$ cat config.mk
export PLATFORM = asap7
export DESIGN_NAME = fetch_unit
export DESIGN_NICKNAME = d
export VERILOG_FILES = /design/src/rtl/mips_pkg.sv /design/src/rtl/fetch_fifo.sv /design/src/rtl/fetch_unit.sv
export SDC_FILE = /design/constraint.sdc
export NUM_CORES = 1
export LEC_CHECK = 0
export ABC_AREA = 1
export BUFFER_PORTS_ARGS = -buffer_cell BUFx2_ASAP7_75t_R
export CORE_MARGIN = 1.5
export CORE_UTILIZATION = 58
export CORNER = WC
export CTS_CLUSTER_SIZE = 20
export DETAILED_ROUTE_END_ITERATION = 8
export GPL_TIMING_DRIVEN = 0
export PLACE_DENSITY = 0.8
export SETUP_SLACK_MARGIN = 10.0
export SYNTH_ARGS = -nofsm -noshare
export SYNTH_HDL_FRONTEND = slang
export SYNTH_SLANG_ARGS = --single-unit
$ cat constraint.sdc
# times in ps, capacitances in fF
create_clock -name clk -period 690 [get_ports clk]
set_clock_uncertainty 5 [all_clocks]
set_input_delay 69 -clock clk [delete_from_list [all_inputs] [get_ports clk]]
set_output_delay 69 -clock clk [all_outputs]
set_load 2 [all_outputs]
$ cat src/rtl/mips_pkg.sv
// Shared fetch-stage types and constants.
package mips_pkg;

  localparam int unsigned XLEN = 32;

  typedef enum logic {
    FETCH = 1'b0,
    DRAIN = 1'b1
  } fetch_state_e;

  localparam logic [XLEN-1:0] NOP              = 32'h0000_0000;
  localparam logic [XLEN-1:0] DEFAULT_RESET_PC = 32'h0000_0000;

  // One fetch-queue entry: the PC of the word followed by the word itself.
  typedef struct packed {
    logic [XLEN-1:0] pc;
    logic [XLEN-1:0] instr;
  } fetch_entry_t;

endpackage

$ cat src/rtl/fetch_fifo.sv
// Small circular queue with flush; push and pop may coincide at any occupancy.
module fetch_fifo #(
  parameter int unsigned WIDTH = 64,
  parameter int unsigned DEPTH = 2,
  localparam int unsigned CNT_W = $clog2(DEPTH + 1)
) (
  input  logic             clk,
  input  logic             rst,
  input  logic             push,
  input  logic [WIDTH-1:0] push_data,
  input  logic             pop,
  input  logic             flush,
  output logic [WIDTH-1:0] head_data,
  output logic [CNT_W-1:0] count
);

  localparam int unsigned PTR_W = (DEPTH > 1) ? $clog2(DEPTH) : 1;

  logic [WIDTH-1:0] mem [DEPTH];
  logic [PTR_W-1:0] rd_ptr;
  logic [PTR_W-1:0] wr_ptr;
  logic             do_pop;
  logic             do_push;

  function automatic logic [PTR_W-1:0] next_ptr(input logic [PTR_W-1:0] p);
    return (p == PTR_W'(DEPTH - 1)) ? '0 : p + PTR_W'(1);
  endfunction

  assign do_pop    = pop && (count != '0);
  assign do_push   = push && ((count < CNT_W'(DEPTH)) || do_pop);
  assign head_data = mem[rd_ptr];

  always_ff @(posedge clk) begin
    if (rst || flush) begin
      rd_ptr <= '0;
      wr_ptr <= '0;
      count  <= '0;
    end else begin
      if (do_push) wr_ptr <= next_ptr(wr_ptr);
      if (do_pop)  rd_ptr <= next_ptr(rd_ptr);
      count <= count + CNT_W'(do_push) - CNT_W'(do_pop);
    end
  end

  // Storage needs no reset: only entries counted by 'count' are ever observed.
  always_ff @(posedge clk) begin
    if (do_push) mem[wr_ptr] <= push_data;
  end

endmodule

$ cat src/rtl/fetch_unit.sv
// Instruction fetch: issues word requests, queues in-order responses, handles redirects.
module fetch_unit
  import mips_pkg::*;
#(
  parameter logic [31:0] RESET_PC = DEFAULT_RESET_PC,
  parameter int unsigned QDEPTH   = 2
) (
  input  logic        clk,
  input  logic        rst,
  input  logic        stall_f,
  input  logic        pc_src,
  input  logic [31:0] btgt,
  input  logic        jump,
  input  logic [31:0] jtgt,
  input  logic        j_src,
  input  logic [31:0] jrtgt,
  output logic        imem_req,
  output logic [31:0] imem_addr,
  input  logic        imem_ready,
  input  logic        imem_rvalid,
  input  logic [31:0] imem_rdata,
  output logic [31:0] instr,
  output logic [31:0] pc_plus4,
  output logic        instr_valid
);

  localparam int unsigned CNT_W = $clog2(QDEPTH + 1);
  localparam int unsigned SUM_W = CNT_W + 1;

  fetch_state_e     state, state_n;
  logic [31:0]      fpc, fpc_n;
  logic [31:0]      rpc, rpc_n;
  logic [CNT_W-1:0] outstanding, outstanding_n;
  logic [CNT_W-1:0] discard, discard_n;
  logic             push;

  logic             redirect;
  logic [31:0]      target;
  logic             pop;
  logic             accept;
  logic             rsp;
  logic [SUM_W-1:0] inflight;
  logic [CNT_W-1:0] q_count;
  logic [63:0]      q_head;
  fetch_entry_t     head;
  fetch_entry_t     push_entry;

  assign redirect  = j_src | jump | pc_src;
  assign target    = (j_src ? jrtgt : (jump ? jtgt : btgt)) & ~32'd3;
  assign instr_valid = (q_count != '0);
  assign pop       = instr_valid & ~stall_f;
  assign rsp       = imem_rvalid && (outstanding != '0);
  assign inflight  = SUM_W'(outstanding) + SUM_W'(q_count) - SUM_W'(pop);
  assign imem_req  = !rst && (state == FETCH) && !redirect && (inflight < SUM_W'(QDEPTH));
  assign accept    = imem_req & imem_ready;
  assign imem_addr = fpc;

  assign head       = fetch_entry_t'(q_head);
  assign push_entry = '{pc: rpc, instr: imem_rdata};
  assign instr      = instr_valid ? head.instr : NOP;
  assign pc_plus4   = instr_valid ? head.pc + 32'd4 : 32'd0;

  always_ff @(posedge clk) begin
    if (rst) begin
      state       <= FETCH;
      fpc         <= RESET_PC;
      rpc         <= RESET_PC;
      outstanding <= '0;
      discard     <= '0;
    end else begin
      state       <= state_n;
      fpc         <= fpc_n;
      rpc         <= rpc_n;
      outstanding <= outstanding_n;
      discard     <= discard_n;
    end
  end

  // Next state; rpc tracks the PC of the next live response.
  always_comb begin
    state_n       = state;
    fpc_n         = fpc;
    rpc_n         = rpc;
    discard_n     = discard;
    push          = 1'b0;
    outstanding_n = outstanding + CNT_W'(accept) - CNT_W'(rsp);
    if (accept) fpc_n = fpc + 32'd4;
    if (redirect) begin
      fpc_n     = target;
      rpc_n     = target;
      discard_n = outstanding_n;
      state_n   = (outstanding_n != '0) ? DRAIN : FETCH;
    end else begin
      unique case (state)
        FETCH: begin
          push = rsp;
          if (rsp) rpc_n = rpc + 32'd4;
        end
        DRAIN: begin
          if (rsp) discard_n = discard - CNT_W'(1);
          if (discard_n == '0) state_n = FETCH;
        end
        default: state_n = FETCH;
      endcase
    end
  end

  fetch_fifo #(
    .WIDTH(64),
    .DEPTH(QDEPTH)
  ) u_fifo (
    .clk      (clk),
    .rst      (rst),
    .push     (push),
    .push_data(push_entry),
    .pop      (pop),
    .flush    (redirect),
    .head_data(q_head),
    .count    (q_count)
  );

`ifndef SYNTHESIS
  always_ff @(posedge clk) begin
    if (!rst && imem_rvalid && (outstanding == '0))
      $display("fetch_unit: stray imem_rvalid with nothing outstanding, ignored");
  end
`endif

endmodule
* Word level (Yosys, flattened, before mapping)
Memory sizes are Yosys's and may differ from the RTL's. A register that Yosys moved wholly into a read port is not among the register bits. Index checks and enable logic that the tools add are counted.
Operators by class: $add $sub $neg 12, $lt $le $gt $ge 2, equal/unequal tests 1, multiplexer cells 26, bitwise operators 6, reductions and logical operators 20
Operator list (number):
- $mux 32 | 9
- $add 32x3->32 const B | 3
- $mux 1 | 12
- $reduce_bool 2->1 | 6
- $mux 2 | 5
- $logic_and 1x1->1 | 6
- $add 2x1->2 | 2
- $reduce_and 2->1 | 2
- $sub 2x1->2 | 2
- $add 2x2->3 | 1
- $lt 3x2->1 const B | 1
- $sub 3x1->3 | 1
- $add 1x1->1 const B | 2
- $and 1x1->1 | 2
- $logic_not 1->1 | 2
- $logic_not 2->1 | 1
- $logic_or 1x1->1 | 2
- $lt 2x2->1 const B | 1
- $ne 2x1->1 const B | 1
- $not 1->1 | 2
- $or 1x1->1 | 2
- $reduce_or 2->1 | 1
- $sub 2x1->2 const B | 1
Word-level totals: bits in registers 73, RAM bits 128, output and inout bits 98, logic and storage cells 78, memories 1
Memories:
- u_fifo.mem | depth 2, bits a word 64, read ports 1, clocked after memory_dff 1, wr ports 1, RTL line fetch_fifo.sv:19 | logic [WIDTH-1:0] mem [DEPTH];

* Depth between registers and ports, before layout
Gate-level depths: netlist of run 1.
depth after elaboration 11, mapped depth 12

* Modules after synthesis
Synthesis of run 1 repeated with hierarchy kept, for this count alone.
Unflattened totals: cells, all modules 1576, area total of the unflattened synthesis 185.647 µm²
Modules (own cells, without submodules):
- fetch_unit | times used 1, cells each 925, area each 99.742 µm², sequential area each 18.954 µm²
- fetch_fifo | times used 1, cells each 651, area each 85.905 µm², sequential area each 38.783 µm²

* Worst setup path after synthesis of run 1
OpenSTA, ideal clock, no wires.
path kind flip-flop to output port, start reg with a tool-made name, end out pc_plus4[31], arrival 464.6 ps, required time 616.0 ps, slack 151.4 ps, cell stages (with the launch flop) 11, buffers on the path 1, cell sequence DFFHQNx1 > INVx2 > BUFx6f > AOI21x1 > NAND2x1 > NOR2x2 > NAND3x2 > NOR2x2 > NAND3x1 > AND2x2 > NOR2x2
RTL lines:
- end, declared | RTL line fetch_unit.sv:23 | output logic [31:0] pc_plus4,

==> impl_metrics.prom, run 1 <==
# TYPE chip_impl_metric gauge
chip_impl_metric{name="synthesis.area_per_instance",unit="um^2"} 0.1191
chip_impl_metric{name="cts.sinks",unit=""} 194
chip_impl_metric{name="grt_pass1_vias",unit=""} 12790
chip_impl_metric{name="remaining_drc_errors",unit=""} 0
chip_impl_info{name="worstSetupStartpointType",value="flip-flop"} 1
chip_impl_info{name="post-synth-top-area-cell",value="DFFHQNx1_ASAP7_75t_R"} 1
chip_impl_metric{name="place.detailed.instances",unit=""} 1785
chip_impl_metric{name="shortest_clock_period_the_worst_path_allows_after_layout",unit="ps"} 700.9
chip_impl_metric{name="layout_setup_ws",unit="ps"} -10.87
chip_impl_metric{name="synth_seq_area_share",unit="%"} 33.13
chip_impl_metric{name="place_ws",unit="ps"} 64.74
chip_impl_metric{name="power.static_leakage",unit="nW"} 2703
chip_impl_metric{name="final_antenna_net_count",unit=""} 0
chip_impl_metric{name="internal_power_summed_over_all_cells",unit="mW"} 0.5192
chip_impl_metric{name="design.final.nets",unit=""} 1913
chip_impl_info{name="global_route.peak_usage_layer",value="M2"} 1
chip_impl_metric{name="powerDensity",unit="nW/um^2"} 3748
chip_impl_metric{name="core_area",unit="um^2"} 291.2
chip_impl_info{name="worst-setup-path-type",value="reg2out"} 1
chip_impl_metric{name="endpoints_failing_hold",unit=""} 0
chip_impl_info{name="status",value="complete, but fails checks"} 1
chip_impl_metric{name="place.detailed.hpwl",unit="mm"} 3.311
chip_impl_metric{name="grt_use_total",unit="%"} 12.45
chip_impl_metric{name="worst_ir_drop_vdd",unit="mV"} 1.764
chip_impl_metric{name="floorplan.io_pins",unit=""} 234
chip_impl_metric{name="portBuffers",unit=""} 222
chip_impl_info{name="clock-root-buffer",value="BUFx4_ASAP7_75t_R"} 1
chip_impl_metric{name="start_util",unit="%"} 58.64
chip_impl_metric{name="comb_power_share",unit="%"} 29.9
chip_impl_metric{name="worst_skew_pair.late_latency",unit="ps"} 129
chip_impl_metric{name="routability_cong",unit=""} 0.5837
chip_impl_metric{name="globalRoutem2Util",unit="%"} 28.31
chip_impl_metric{name="cts_made_buffers",unit=""} 17
chip_impl_metric{name="power.sequential.fraction",unit="%"} 42.5
chip_impl_metric{name="die_w",unit="um"} 20.16
chip_impl_metric{name="yosysTopAreaCellShare",unit="%"} 33.13
chip_impl_metric{name="rows",unit=""} 63
chip_impl_metric{name="timing.final.crit_share",unit="%"} 101.6
chip_impl_metric{name="wl_per_cell",unit="um"} 2.235
chip_impl_info{name="worst_hold_path_type",value="in2reg"} 1
chip_impl_metric{name="drive_gt1_share",unit="%"} 39.83
chip_impl_metric{name="die_height",unit="um"} 20.16
chip_impl_metric{name="m2_length",unit="mm"} 1.534
chip_impl_metric{name="synthCells",unit=""} 1434
chip_impl_metric{name="dieArea",unit="um^2"} 406.3
chip_impl_metric{name="clkPwrFrac",unit="%"} 27.6
chip_impl_info{name="cts_tree",value="done"} 1
chip_impl_metric{name="detail_route.iter0.violations",unit=""} 232
chip_impl_metric{name="wl",unit="mm"} 4.282
chip_impl_metric{name="cap_viol_max_count",unit=""} 0
chip_impl_metric{name="syn_area",unit="um^2"} 170.7
chip_impl_metric{name="synth_cell_types",unit=""} 35
chip_impl_info{name="netlist_top_cells_area",value="DFFHQNx1_ASAP7_75t_R, AO21x1_ASAP7_75t_R, NOR2x1_ASAP7_75t_R"} 1
chip_impl_metric{name="grt_first_pass_wirelength",unit="mm"} 6.582
chip_impl_metric{name="synth_warnings",unit=""} 1
chip_impl_info{name="most_used_standard_cell_by_instance_count_after_synthesis",value="AO21x1_ASAP7_75t_R"} 1
chip_impl_metric{name="wl_m4",unit="um"} 524
chip_impl_metric{name="worst_ep_required_time",unit="ps"} 616
chip_impl_metric{name="yosys_register_bits",unit=""} 194
chip_impl_metric{name="relSlewSlack",unit="%"} 63.50
chip_impl_metric{name="max_clock_freq",unit="GHz"} 1.427
chip_impl_metric{name="worst-path-max-fanout",unit=""} 6
chip_impl_info{name="failing_checks",value="negative setup slack"} 1
chip_impl_metric{name="final_setup_vio_count",unit=""} 8
chip_impl_metric{name="multi_input_comb_area",unit="um^2"} 102.8
chip_impl_metric{name="flow.area_growth_from_synthesis",unit="%"} 21.81
chip_impl_metric{name="final-max-slew-violation-count",unit=""} 0
chip_impl_metric{name="layout.core_utilization",unit="%"} 71.43
chip_impl_metric{name="grt_start_max_net_pins",unit=""} 22
chip_impl_metric{name="switching_share",unit="%"} 33.04
chip_impl_metric{name="total_switching_power",unit="mW"} 0.2575
chip_impl_info{name="synth_top_flop_cell",value="DFFHQNx1_ASAP7_75t_R"} 1
chip_impl_metric{name="worst_tran_pin_value",unit="ps"} 116.8
chip_impl_metric{name="max-clock-path-buffers",unit=""} 2
chip_impl_metric{name="critPathArrivalTime",unit="ps"} 627
chip_impl_info{name="rsz0062_at_grt",value="true"} 1
chip_impl_metric{name="n_antenna_cell",unit=""} 0
chip_impl_info{name="synth.top_cells.by_count",value="AO21x1_ASAP7_75t_R, NOR2x1_ASAP7_75t_R, DFFHQNx1_ASAP7_75t_R"} 1
chip_impl_metric{name="whs",unit="ps"} 8.443
chip_impl_metric{name="routed-via-count",unit=""} 14000
chip_impl_metric{name="fillCellCount",unit=""} 1536
chip_impl_metric{name="globalRouteOverflowTotal",unit=""} 0
chip_impl_metric{name="layoutNonFillerInstCount",unit=""} 1916
chip_impl_info{name="cp-end-kind",value="output port"} 1
chip_impl_metric{name="async_set_reset_flop_share_out_of_synthesis",unit="%"} 0
chip_impl_metric{name="detail_route.vias_per_cell",unit=""} 7.306
chip_impl_metric{name="seq_area",unit="um^2"} 56.57
chip_impl_metric{name="htree_levels",unit=""} 4
chip_impl_metric{name="drt_pre_antenna_iters",unit=""} 6
chip_impl_metric{name="m4_usage",unit="%"} 4.293
chip_impl_metric{name="m3_length",unit="mm"} 2.073
chip_impl_metric{name="clk_pin_slew_worst_paths",unit="ps"} 29
chip_impl_metric{name="use_m3",unit="%"} 25.17
-- path summary, 6_finish.rpt --
kind                            slack (ps)  cells past startpoint                          to                  startpoint
worst max-delay path                   -11                     14                pc_plus4[31]                   flip-flop
worst min-delay path                     8                      4        rpc[11]$_SDFFE_PP0P_                   jrtgt[11]
worst max register to register         143                     10        rpc[27]$_SDFFE_PP0P_         rpc[2]$_SDFFE_PP0P_
worst min register to register          90                      1  imem_addr[10]$_SDFFE_PP0P_  imem_addr[10]$_SDFFE_PP0P_
-- power by group through the flow --
| stage | combinational (mW) | sequential [mW] | clock [mW] |
|---|---|---|---|
| after floorplan | 0.167 | 0.337 | 0 |
| after global placement | 0.196 | 0.339 | 0 |
| after detailed placement | 0.198 | 0.340 | 0 |
| after CTS | 0.220 | 0.331 | 0.215 |
| after global routing | 0.244 | 0.333 | 0.224 |
| final | 0.233 | 0.331 | 0.215 |
-- through the flow --
stage	total power, mW	setup TNS (ps)	instance area [um^2]
6_report	0.7794	-27.49	208.0
4_1_cts	0.7661	-75.47	205.9
5_1_grt	0.8004	-509.8	208.0
3_3_place_gp	0.5356	0	190.7
2_1_floorplan	0.5042	0	170.9
3_5_place_dp	0.5384	0	190.7
-- metal layers --
layer	up-vias	share of wire (%)
M3	912	48
M6	0	0
M7	-	0
M1	5474	-
M5	0	3.5
M4	155	12
M2	7458	36
-- flip-flops by register name, summed over array words and instances (netlist names), named ones only --
register	cells
u_fifo.mem	124
imem_addr	30
discard	2
state	1
rpc	30
u_fifo.count	2
u_fifo.wr_ptr	1
outstanding	2
u_fifo.rd_ptr	1
-- final cells by class --
| class | instances | area share, % |
|---|---|---|
| tap | 126 | 1.767 |
| tie | 4 | 0.08412 |
| sequential | 194 | 27.20 |
| multi-input combinational | 1030 | 49.41 |
| inverter | 114 | 2.510 |
| clock buffer | 17 | 1.619 |
| buffer | 95 | 3.792 |
| timing repair buffer | 321 | 11.66 |
| clock inverter | 15 | 1.949 |
-- critical path, cell delays in order, from the launching register on --
cell and delay [ps]:
DFFHQNx1_ASAP7_75t_R 82, BUFx6f_ASAP7_75t_R 36, INVx5_ASAP7_75t_R 16, BUFx12f_ASAP7_75t_R 28
BUFx12f_ASAP7_75t_R 26, BUFx2_ASAP7_75t_R 29, OR2x2_ASAP7_75t_R 34, OA21x2_ASAP7_75t_R 30
NOR2x1_ASAP7_75t_R 19, AND2x2_ASAP7_75t_R 36, AND3x1_ASAP7_75t_R 43, NAND3x1_ASAP7_75t_R 27
AND2x2_ASAP7_75t_R 44, NOR2x2_ASAP7_75t_R 17, BUFx6f_ASAP7_75t_R 27
-- repair_timing --
item / CTS / global route
pin swaps: 25 / 19
setup buffers: 19 / 14
endpoints found under the hold margin: 64 / 2
resized for setup: 40 / 24
endpoints found under the setup margin: 23 / 25
hold buffers: 64 / 2
-- cells in the final DEF (no fill, tap or decap), types with 10 or more instances in the layout --
master	count
BUFx10_ASAP7_75t_R	16
INVx2_ASAP7_75t_R	10
OR3x1_ASAP7_75t_R	16
AND3x1_ASAP7_75t_R	36
INVx1_ASAP7_75t_R	102
AOI21x1_ASAP7_75t_R	113
OR2x2_ASAP7_75t_R	21
BUFx2_ASAP7_75t_R	379
OA211x2_ASAP7_75t_R	13
NAND3x1_ASAP7_75t_R	17
NOR2x1_ASAP7_75t_R	191
OA21x2_ASAP7_75t_R	95
AND2x2_ASAP7_75t_R	77
DFFHQNx1_ASAP7_75t_R	194
NAND2x1_ASAP7_75t_R	58
NAND2x2_ASAP7_75t_R	10
NOR2x2_ASAP7_75t_R	13
OAI21x1_ASAP7_75t_R	48
AO21x1_ASAP7_75t_R	265
BUFx3_ASAP7_75t_R	22
-- kinds of logic after synthesis --
group                  count (synthesis)  share of synthesized area [%]
AO/OA/AOI/OAI                        550                          32.58
AND/OR/NAND/NOR                      471                          26.10
buffers and inverters                209                          7.309
flip-flops                           194                          33.13
XOR/XNOR                               9                         0.8454
other                                  1                        0.02562
(Power assumes the default switching activity.)
==> run 2, diff against run 1 <==
--- a/config.mk
+++ b/config.mk
@@ -7,6 +7,7 @@
 export LEC_CHECK = 0
 export ABC_AREA = 1
 export BUFFER_PORTS_ARGS = -buffer_cell BUFx2_ASAP7_75t_R
+export CORE_ASPECT_RATIO = 1.25
 export CORE_MARGIN = 1.5
 export CORE_UTILIZATION = 58
 export CORNER = WC
@@ -18,3 +19,4 @@
 export SYNTH_ARGS = -nofsm -noshare
 export SYNTH_HDL_FRONTEND = slang
 export SYNTH_SLANG_ARGS = --single-unit
+export TNS_END_PERCENT = 20
==> run 2 against run 1 <==
Net effect: the flow still finishes with violations (negative setup slack); combinational power down 3%; via count shrank 1.5%; first-iteration DRC count is 38% lower; critical path type unchanged.
==> impl_metrics.prom, run 2 (synthesized netlist as in run 1, its figures left out) <==
# TYPE chip_impl_metric gauge
chip_impl_metric{name="rows",unit=""} 70
chip_impl_metric{name="routability_cong",unit=""} 0.6034
chip_impl_metric{name="power.static_leakage",unit="nW"} 2659
chip_impl_metric{name="cap_viol_max_count",unit=""} 0
chip_impl_metric{name="m2_length",unit="mm"} 1.543
chip_impl_metric{name="critPathArrivalTime",unit="ps"} 654
chip_impl_metric{name="portBuffers",unit=""} 222
chip_impl_metric{name="n_antenna_cell",unit=""} 0
chip_impl_metric{name="worst_tran_pin_value",unit="ps"} 124.6
chip_impl_info{name="most-common-layout-cells",value="BUFx2_ASAP7_75t_R, AO21x1_ASAP7_75t_R, NOR2x1_ASAP7_75t_R"} 1
chip_impl_metric{name="drt_pre_antenna_iters",unit=""} 4
chip_impl_metric{name="grt_first_pass_wirelength",unit="mm"} 6.642
chip_impl_info{name="worst_hold_startpoint",value="jrtgt[2]"} 1
chip_impl_info{name="layout.cells.most_common",value="BUFx2_ASAP7_75t_R"} 1
chip_impl_metric{name="die_w",unit="um"} 18.35
chip_impl_metric{name="powerDensity",unit="nW/um^2"} 3768
chip_impl_metric{name="totalNegativeSetupSlack",unit="ps"} -535.2
chip_impl_metric{name="grt_pass1_vias",unit=""} 12880
chip_impl_metric{name="shortest_clock_period_the_worst_path_allows_after_layout",unit="ps"} 728.4
chip_impl_info{name="cp-end-kind",value="output port"} 1
chip_impl_metric{name="m3_length",unit="mm"} 2.184
chip_impl_metric{name="max-clock-path-buffers",unit=""} 2
chip_impl_info{name="clock-root-buffer",value="BUFx4_ASAP7_75t_R"} 1
chip_impl_metric{name="wl_per_cell",unit="um"} 2.250
chip_impl_metric{name="final-max-slew-violation-count",unit=""} 0
chip_impl_metric{name="start_util",unit="%"} 59.12
chip_impl_metric{name="worst_ir_drop_vdd",unit="mV"} 2.180
chip_impl_metric{name="dieArea",unit="um^2"} 407.0
chip_impl_metric{name="clk_pin_slew_worst_paths",unit="ps"} 28
chip_impl_metric{name="globalRouteOverflowTotal",unit=""} 0
chip_impl_metric{name="cts_made_buffers",unit=""} 17
chip_impl_metric{name="die_height",unit="um"} 22.18
chip_impl_info{name="top_register",value="u_fifo.mem"} 1
chip_impl_metric{name="design.final.nets",unit=""} 1906
chip_impl_metric{name="grt_use_total",unit="%"} 12.62
chip_impl_metric{name="detail_route.iter0.violations",unit=""} 145
chip_impl_info{name="rsz0062_at_grt",value="true"} 1
chip_impl_metric{name="timing.final.crit_share",unit="%"} 105.6
chip_impl_metric{name="drive_gt1_share",unit="%"} 39.32
chip_impl_metric{name="relSlewSlack",unit="%"} 61.06
chip_impl_metric{name="wl_m4",unit="um"} 489
chip_impl_metric{name="layout_setup_ws",unit="ps"} -38.36
chip_impl_info{name="worst_hold_path_type",value="in2reg"} 1
chip_impl_info{name="status",value="complete, but fails checks"} 1
chip_impl_metric{name="flow.area_growth_from_synthesis",unit="%"} 20.62
chip_impl_metric{name="remaining_drc_errors",unit=""} 0
chip_impl_metric{name="grt_start_max_net_pins",unit=""} 18
chip_impl_info{name="worst-setup-path-type",value="reg2out"} 1
chip_impl_metric{name="final_setup_vio_count",unit=""} 23
chip_impl_info{name="regToRegStartpoint",value="rpc[2]$_SDFFE_PP0P_"} 1
chip_impl_metric{name="endpoints_failing_hold",unit=""} 0
chip_impl_info{name="worstSetupStartpointType",value="flip-flop"} 1
chip_impl_metric{name="place.detailed.hpwl",unit="mm"} 3.379
chip_impl_metric{name="core_area",unit="um^2"} 288.8
chip_impl_metric{name="detail_route.vias_per_cell",unit=""} 7.172
chip_impl_metric{name="routed-via-count",unit=""} 13790
chip_impl_metric{name="layout.core_utilization",unit="%"} 71.31
chip_impl_metric{name="worst_ep_required_time",unit="ps"} 616
chip_impl_info{name="failing_checks",value="negative setup slack"} 1
chip_impl_metric{name="largest_reg_flops",unit=""} 124
chip_impl_metric{name="floorplan.io_pins",unit=""} 234
chip_impl_metric{name="cts.sinks",unit=""} 194
chip_impl_metric{name="htree_levels",unit=""} 4
chip_impl_metric{name="worst_skew_pair.late_latency",unit="ps"} 129
chip_impl_metric{name="wl",unit="mm"} 4.327
chip_impl_info{name="cts_tree",value="done"} 1
chip_impl_metric{name="max_clock_freq",unit="GHz"} 1.373
chip_impl_metric{name="worst-path-max-fanout",unit=""} 5
chip_impl_metric{name="final_antenna_net_count",unit=""} 0
## run 2: cell type report
type	instances	area [um^2]
multi-input cells	1030	102.7
fillers	1557	82.87
flip-flops and latches	194	56.59
repair buffers	314	23.47
plain buffers	95	7.552
inverters	114	5.161
clock buffers	22	4.636
well taps	140	4.082
clock inverters	10	1.633
tie cells	4	0.1750
## run 2: through the flow
stage	instance area [um^2]	cells	hold slack, ps	power [mW]	setup WS [ps]
after global placement	191.1	1799	87.33	0.5345	62.93
after CTS	204.1	1913	0.5976	0.7633	-37.07
after detailed placement	191.1	1799	89.13	0.5375	54.75
after floorplan	170.9	1437	76.72	0.5042	151.4
after global routing	206.0	1923	0.1361	0.7957	-61.36
final	206.0	1923	5.944	0.7761	-38.36
## run 2: layer usage
metal	vias to the layer above	share of wire, %	global-route usage [%]
M1	5458	-	-
M2	7360	36	26.18
M3	875	50	27.48
M4	99	11	4.740
M5	0	2.5	2.523
M6	0	0	0
M7	-	0	0
## run 2: worst max-delay path, stage by stage (launching register included)
cell,delay (ps)
DFFHQNx2_ASAP7_75t_R,125
INVx3_ASAP7_75t_R,35
BUFx6f_ASAP7_75t_R,37
OR2x2_ASAP7_75t_R,30
OAI21x1_ASAP7_75t_R,19
NAND2x1_ASAP7_75t_R,31
NOR2x2_ASAP7_75t_R,35
NAND2x2_ASAP7_75t_R,38
NOR3x2_ASAP7_75t_R,45
NAND2x2_ASAP7_75t_R,33
AND2x2_ASAP7_75t_R,40
NOR2x2_ASAP7_75t_R,16
BUFx2_ASAP7_75t_R,36
## run 2: repair_timing
| action | in CTS | in global routing |
|---|---|---|
| hold endpoints to repair | 65 | 3 |
| setup buffers | 15 | 7 |
| pin swaps | 16 | 12 |
| cloned | 2 | 0 |
| resized for setup | 26 | 23 |
| hold buffers | 65 | 3 |
| endpoints found under the setup margin | 23 | 26 |
## run 2: final timing paths
kind | endpoint | slack [ps] | cells past startpoint
worst max-delay path | pc_plus4[29] | -38 | 12
worst min-delay path | rpc[2]$_SDFFE_PP0P_ | 6 | 4
worst max register to register | rpc[27]$_SDFFE_PP0P_ | 142 | 10
worst min register to register | imem_addr[2]$_SDFFE_PP0P_ | 91 | 1
## run 2: where the power goes
part | internal, mW | switching, mW
registers | 0.306 | 0.0243
logic | 0.111 | 0.113
clock network | 0.118 | 0.101
total | 0.535 | 0.239
==> run 3, diff against run 2 <==
--- a/config.mk
+++ b/config.mk
@@ -18,5 +18,7 @@
 export SETUP_SLACK_MARGIN = 10.0
 export SYNTH_ARGS = -nofsm -noshare
 export SYNTH_HDL_FRONTEND = slang
+export SYNTH_HIERARCHICAL = 1
+export SYNTH_MINIMUM_KEEP_SIZE = 0
 export SYNTH_SLANG_ARGS = --single-unit
 export TNS_END_PERCENT = 20
==> run 3 against run 2 <==
Net effect: the run still ends with negative setup slack unresolved; final cell count increased by 8.4%; clock power decreased by 5%; utilization decreased by 0.89 points; non-clock buffer count increased by 9; maximum frequency decreased by 4.7%; largest power group unchanged.
==> impl_metrics.prom, run 3 <==
# TYPE chip_impl_metric gauge
chip_impl_info{name="status",value="complete, but fails checks"} 1
chip_impl_info{name="failing_checks",value="negative setup slack"} 1
chip_impl_metric{name="post_dp_cell_area",unit="um^2"} 206.5
chip_impl_metric{name="synthCells",unit=""} 1576
chip_impl_metric{name="place.detailed.hpwl",unit="mm"} 3.535
chip_impl_metric{name="wl",unit="mm"} 4.505
chip_impl_metric{name="max-clock-path-buffers",unit=""} 2
chip_impl_metric{name="internal_power_summed_over_all_cells",unit="mW"} 0.5198
chip_impl_metric{name="core_area",unit="um^2"} 315.0
chip_impl_info{name="worst_hold_path_type",value="in2reg"} 1
chip_impl_metric{name="relSlewSlack",unit="%"} 56.59
chip_impl_metric{name="synth_seq_area_share",unit="%"} 31.10
chip_impl_metric{name="wl_per_cell",unit="um"} 2.162
chip_impl_metric{name="timing.final.crit_share",unit="%"} 110.8
chip_impl_metric{name="switching_share",unit="%"} 31.00
chip_impl_metric{name="worst_skew_pair.late_latency",unit="ps"} 131
chip_impl_metric{name="n_antenna_cell",unit=""} 0
chip_impl_metric{name="grt_first_pass_wirelength",unit="mm"} 7.029
chip_impl_metric{name="routed-via-count",unit=""} 14410
chip_impl_metric{name="design.final.nets",unit=""} 2061
chip_impl_info{name="synth_top_flop_cell",value="DFFHQNx1_ASAP7_75t_R"} 1
chip_impl_metric{name="syn_area",unit="um^2"} 185.6
chip_impl_metric{name="worst_ep_required_time",unit="ps"} 616
chip_impl_info{name="cp-end-kind",value="output port"} 1
chip_impl_metric{name="globalRouteOverflowTotal",unit=""} 0
chip_impl_metric{name="endpoints_failing_hold",unit=""} 0
chip_impl_info{name="most_used_standard_cell_by_instance_count_after_synthesis",value="DFFHQNx1_ASAP7_75t_R"} 1
chip_impl_metric{name="cap_viol_max_count",unit=""} 0
chip_impl_metric{name="worst-path-max-fanout",unit=""} 6
chip_impl_metric{name="max_clock_freq",unit="GHz"} 1.308
chip_impl_info{name="r2r_end",value="u_fifo/mem[0][22]$_DFFE_PP_"} 1
chip_impl_metric{name="die_w",unit="um"} 19.00
chip_impl_metric{name="worst_ir_drop_vdd",unit="mV"} 2.324
chip_impl_info{name="synth.top_cells.by_count",value="DFFHQNx1_ASAP7_75t_R, OA21x2_ASAP7_75t_R, AO21x1_ASAP7_75t_R"} 1
chip_impl_metric{name="clk_pin_slew_worst_paths",unit="ps"} 30
chip_impl_metric{name="flow.area_growth_from_synthesis",unit="%"} 19.49
chip_impl_metric{name="start_util",unit="%"} 58.93
chip_impl_metric{name="layout.core_utilization",unit="%"} 70.41
chip_impl_metric{name="rows",unit=""} 73
chip_impl_metric{name="detail_route.iter0.violations",unit=""} 206
chip_impl_metric{name="clkPwrFrac",unit="%"} 27.3
chip_impl_info{name="worst-setup-path-type",value="reg2out"} 1
chip_impl_metric{name="synth_cell_types",unit=""} 46
chip_impl_metric{name="power.static_leakage",unit="nW"} 3175
chip_impl_metric{name="fillCellCount",unit=""} 1735
chip_impl_info{name="top_register",value="u_fifo/mem"} 1
chip_impl_metric{name="shortest_clock_period_the_worst_path_allows_after_layout",unit="ps"} 764.3
chip_impl_info{name="worstSetupStartpointType",value="flip-flop"} 1
chip_impl_metric{name="power.sequential.fraction",unit="%"} 42.4
chip_impl_metric{name="grt_pass1_vias",unit=""} 13880
chip_impl_metric{name="final_antenna_net_count",unit=""} 0
chip_impl_metric{name="drt_pre_antenna_iters",unit=""} 4
chip_impl_metric{name="cts_made_buffers",unit=""} 17
chip_impl_metric{name="final_setup_vio_count",unit=""} 24
chip_impl_metric{name="remaining_drc_errors",unit=""} 0
chip_impl_metric{name="drive_gt1_share",unit="%"} 43.24
chip_impl_metric{name="layout_setup_ws",unit="ps"} -74.32
chip_impl_metric{name="layout_cell_area_excl_fill",unit="um^2"} 221.8
chip_impl_info{name="clock-root-buffer",value="BUFx4_ASAP7_75t_R"} 1
chip_impl_info{name="cp-endpoint",value="pc_plus4[28]"} 1
chip_impl_metric{name="yosysTopAreaCellShare",unit="%"} 31.10
chip_impl_metric{name="synthesis.area_per_instance",unit="um^2"} 0.1178
chip_impl_metric{name="dieArea",unit="um^2"} 437.1
chip_impl_metric{name="detail_route.vias_per_cell",unit=""} 6.916
chip_impl_metric{name="total_switching_power",unit="mW"} 0.2350
chip_impl_metric{name="final-max-slew-violation-count",unit=""} 0
chip_impl_metric{name="critPathArrivalTime",unit="ps"} 690
chip_impl_info{name="netlist_top_cells_area",value="DFFHQNx1_ASAP7_75t_R, OA21x2_ASAP7_75t_R, AO21x1_ASAP7_75t_R"} 1
chip_impl_metric{name="synth_warnings",unit=""} 33
chip_impl_info{name="post-synth-top-area-cell",value="DFFHQNx1_ASAP7_75t_R"} 1
chip_impl_metric{name="async_set_reset_flop_share_out_of_synthesis",unit="%"} 0
chip_impl_info{name="rsz0062_at_grt",value="true"} 1
chip_impl_info{name="most-common-layout-cells",value="BUFx2_ASAP7_75t_R, DFFHQNx1_ASAP7_75t_R, OA21x2_ASAP7_75t_R"} 1
chip_impl_metric{name="routability_cong",unit=""} 0.5884
chip_impl_metric{name="portBuffers",unit=""} 224
chip_impl_info{name="regToRegStartpoint",value="u_fifo/count[1]$_SDFF_PP0_"} 1
chip_impl_metric{name="htree_levels",unit=""} 4
chip_impl_info{name="layout.cells.most_common",value="BUFx2_ASAP7_75t_R"} 1
chip_impl_metric{name="floorplan.io_pins",unit=""} 234
chip_impl_info{name="cts_tree",value="done"} 1
chip_impl_metric{name="r2r_setup_slack",unit="ps"} 74
chip_impl_metric{name="yosys_register_bits",unit=""} 198
chip_impl_metric{name="grt_start_max_net_pins",unit=""} 19
chip_impl_metric{name="grt_use_total",unit="%"} 12.36
chip_impl_metric{name="comb_power_share",unit="%"} 30.3
chip_impl_metric{name="reg2regPathDepth",unit=""} 10
chip_impl_metric{name="largest_reg_flops",unit=""} 128
chip_impl_metric{name="cts.sinks",unit=""} 198
chip_impl_metric{name="worst_tran_pin_value",unit="ps"} 138.9
chip_impl_metric{name="die_height",unit="um"} 23.00
chip_impl_metric{name="powerDensity",unit="nW/um^2"} 3417
## run 3: layer usage
metal	wire [um]	vias up	part of all wire (%)	global-route usage (%)
M3	2326	797	52	27.07
M4	466	116	10	4.221
M1	-	5865	-	-
M7	0	-	0	0
M5	137	0	3.0	3.329
M6	0	0	0	0
M2	1574	7635	35	25.15
## run 3: how the worst min path moves through the flow
| stage | startpoint | endpoint | slack (ps) | depth (start not counted) |
|---|---|---|---|---|
| after floorplan | imem_rdata[0] | u_fifo/mem[0][0]$_DFFE_PP_ | 81 | 1 |
| after global placement | imem_addr[11]$_SDFFE_PP0P_ | imem_addr[11]$_SDFFE_PP0P_ | 90 | 1 |
| after detailed placement | imem_addr[11]$_SDFFE_PP0P_ | imem_addr[11]$_SDFFE_PP0P_ | 90 | 1 |
| after CTS | jrtgt[9] | imem_addr[9]$_SDFFE_PP0P_ | 2 | 4 |
| after global routing | jrtgt[3] | rpc[3]$_SDFFE_PP0P_ | 0.7 | 4 |
| final | jrtgt[5] | imem_addr[5]$_SDFFE_PP0P_ | 7 | 4 |
## run 3: through the flow
stage                     std cells  hold WS (ps)  power, mW  worst slack [ps]  setup TNS (ps)
after floorplan                1581         81.14     0.4950             29.61               0
after global placement         1951         89.79     0.5267            -65.55          -321.7
after detailed placement       1951         90.37     0.5289            -70.89          -362.7
after CTS                      2078         1.537     0.7539            -83.86           -1233
after global routing           2084        0.6946     0.7787            -103.4           -1818
final                          2084         6.914     0.7580            -74.32           -1130
## run 3: power groups by stage
stage	Combinational, mW	Clock, mW	Sequential, mW
2_1_floorplan	0.166	0	0.329
4_1_cts	0.225	0.208	0.322
3_5_place_dp	0.198	0	0.331
6_report	0.230	0.207	0.322
5_1_grt	0.240	0.216	0.323
3_3_place_gp	0.196	0	0.330
## run 3: logic make-up after synthesis
group,count (synthesis),share of synthesized area (%)
AND/OR/NAND/NOR,553,27.72
flip-flops,198,31.10
other,1,0.02356
buffers and inverters,273,9.888
AO/OA/AOI/OAI,542,30.50
XOR/XNOR,9,0.7775
## run 3: cell type report
cell class | instances | area, um^2 | share of cell area [%]
multi-input cells | 1104 | 110.4 | 49.77
flip-flops and latches | 198 | 57.74 | 26.03
repair buffers | 326 | 24.29 | 10.95
plain buffers | 92 | 10.67 | 4.811
inverters | 180 | 8.194 | 3.694
well taps | 146 | 4.257 | 1.919
clock buffers | 20 | 3.893 | 1.755
clock inverters | 12 | 2.129 | 0.9596
tie cells | 6 | 0.2624 | 0.1183
## run 3: critical path, stage by stage (launching register included)
cell and delay (ps):
DFFHQNx1_ASAP7_75t_R 94, BUFx6f_ASAP7_75t_R 39, BUFx12f_ASAP7_75t_R 28, NOR2x1_ASAP7_75t_R 14
AO21x2_ASAP7_75t_R 47, NAND2x2_ASAP7_75t_R 26, NOR2x2_ASAP7_75t_R 19, AND3x4_ASAP7_75t_R 42
NAND2x2_ASAP7_75t_R 27, NOR2x2_ASAP7_75t_R 29, INVx2_ASAP7_75t_R 24, NOR2x2_ASAP7_75t_R 19
NAND3x1_ASAP7_75t_R 33, NOR2x1_ASAP7_75t_R 28, AND2x2_ASAP7_75t_R 38, NOR2x2_ASAP7_75t_R 19
BUFx6f_ASAP7_75t_R 28
## run 3: timing repair
| action | 4_1_cts | 5_1_grt |
|---|---|---|
| setup endpoints to repair | 56 | 33 |
| pin swaps | 11 | 9 |
| hold endpoints to repair | 72 | 3 |
| gates resized for setup | 54 | 6 |
| hold buffers | 72 | 2 |
| gates cloned | 0 | 0 |
| setup buffers | 24 | 4 |
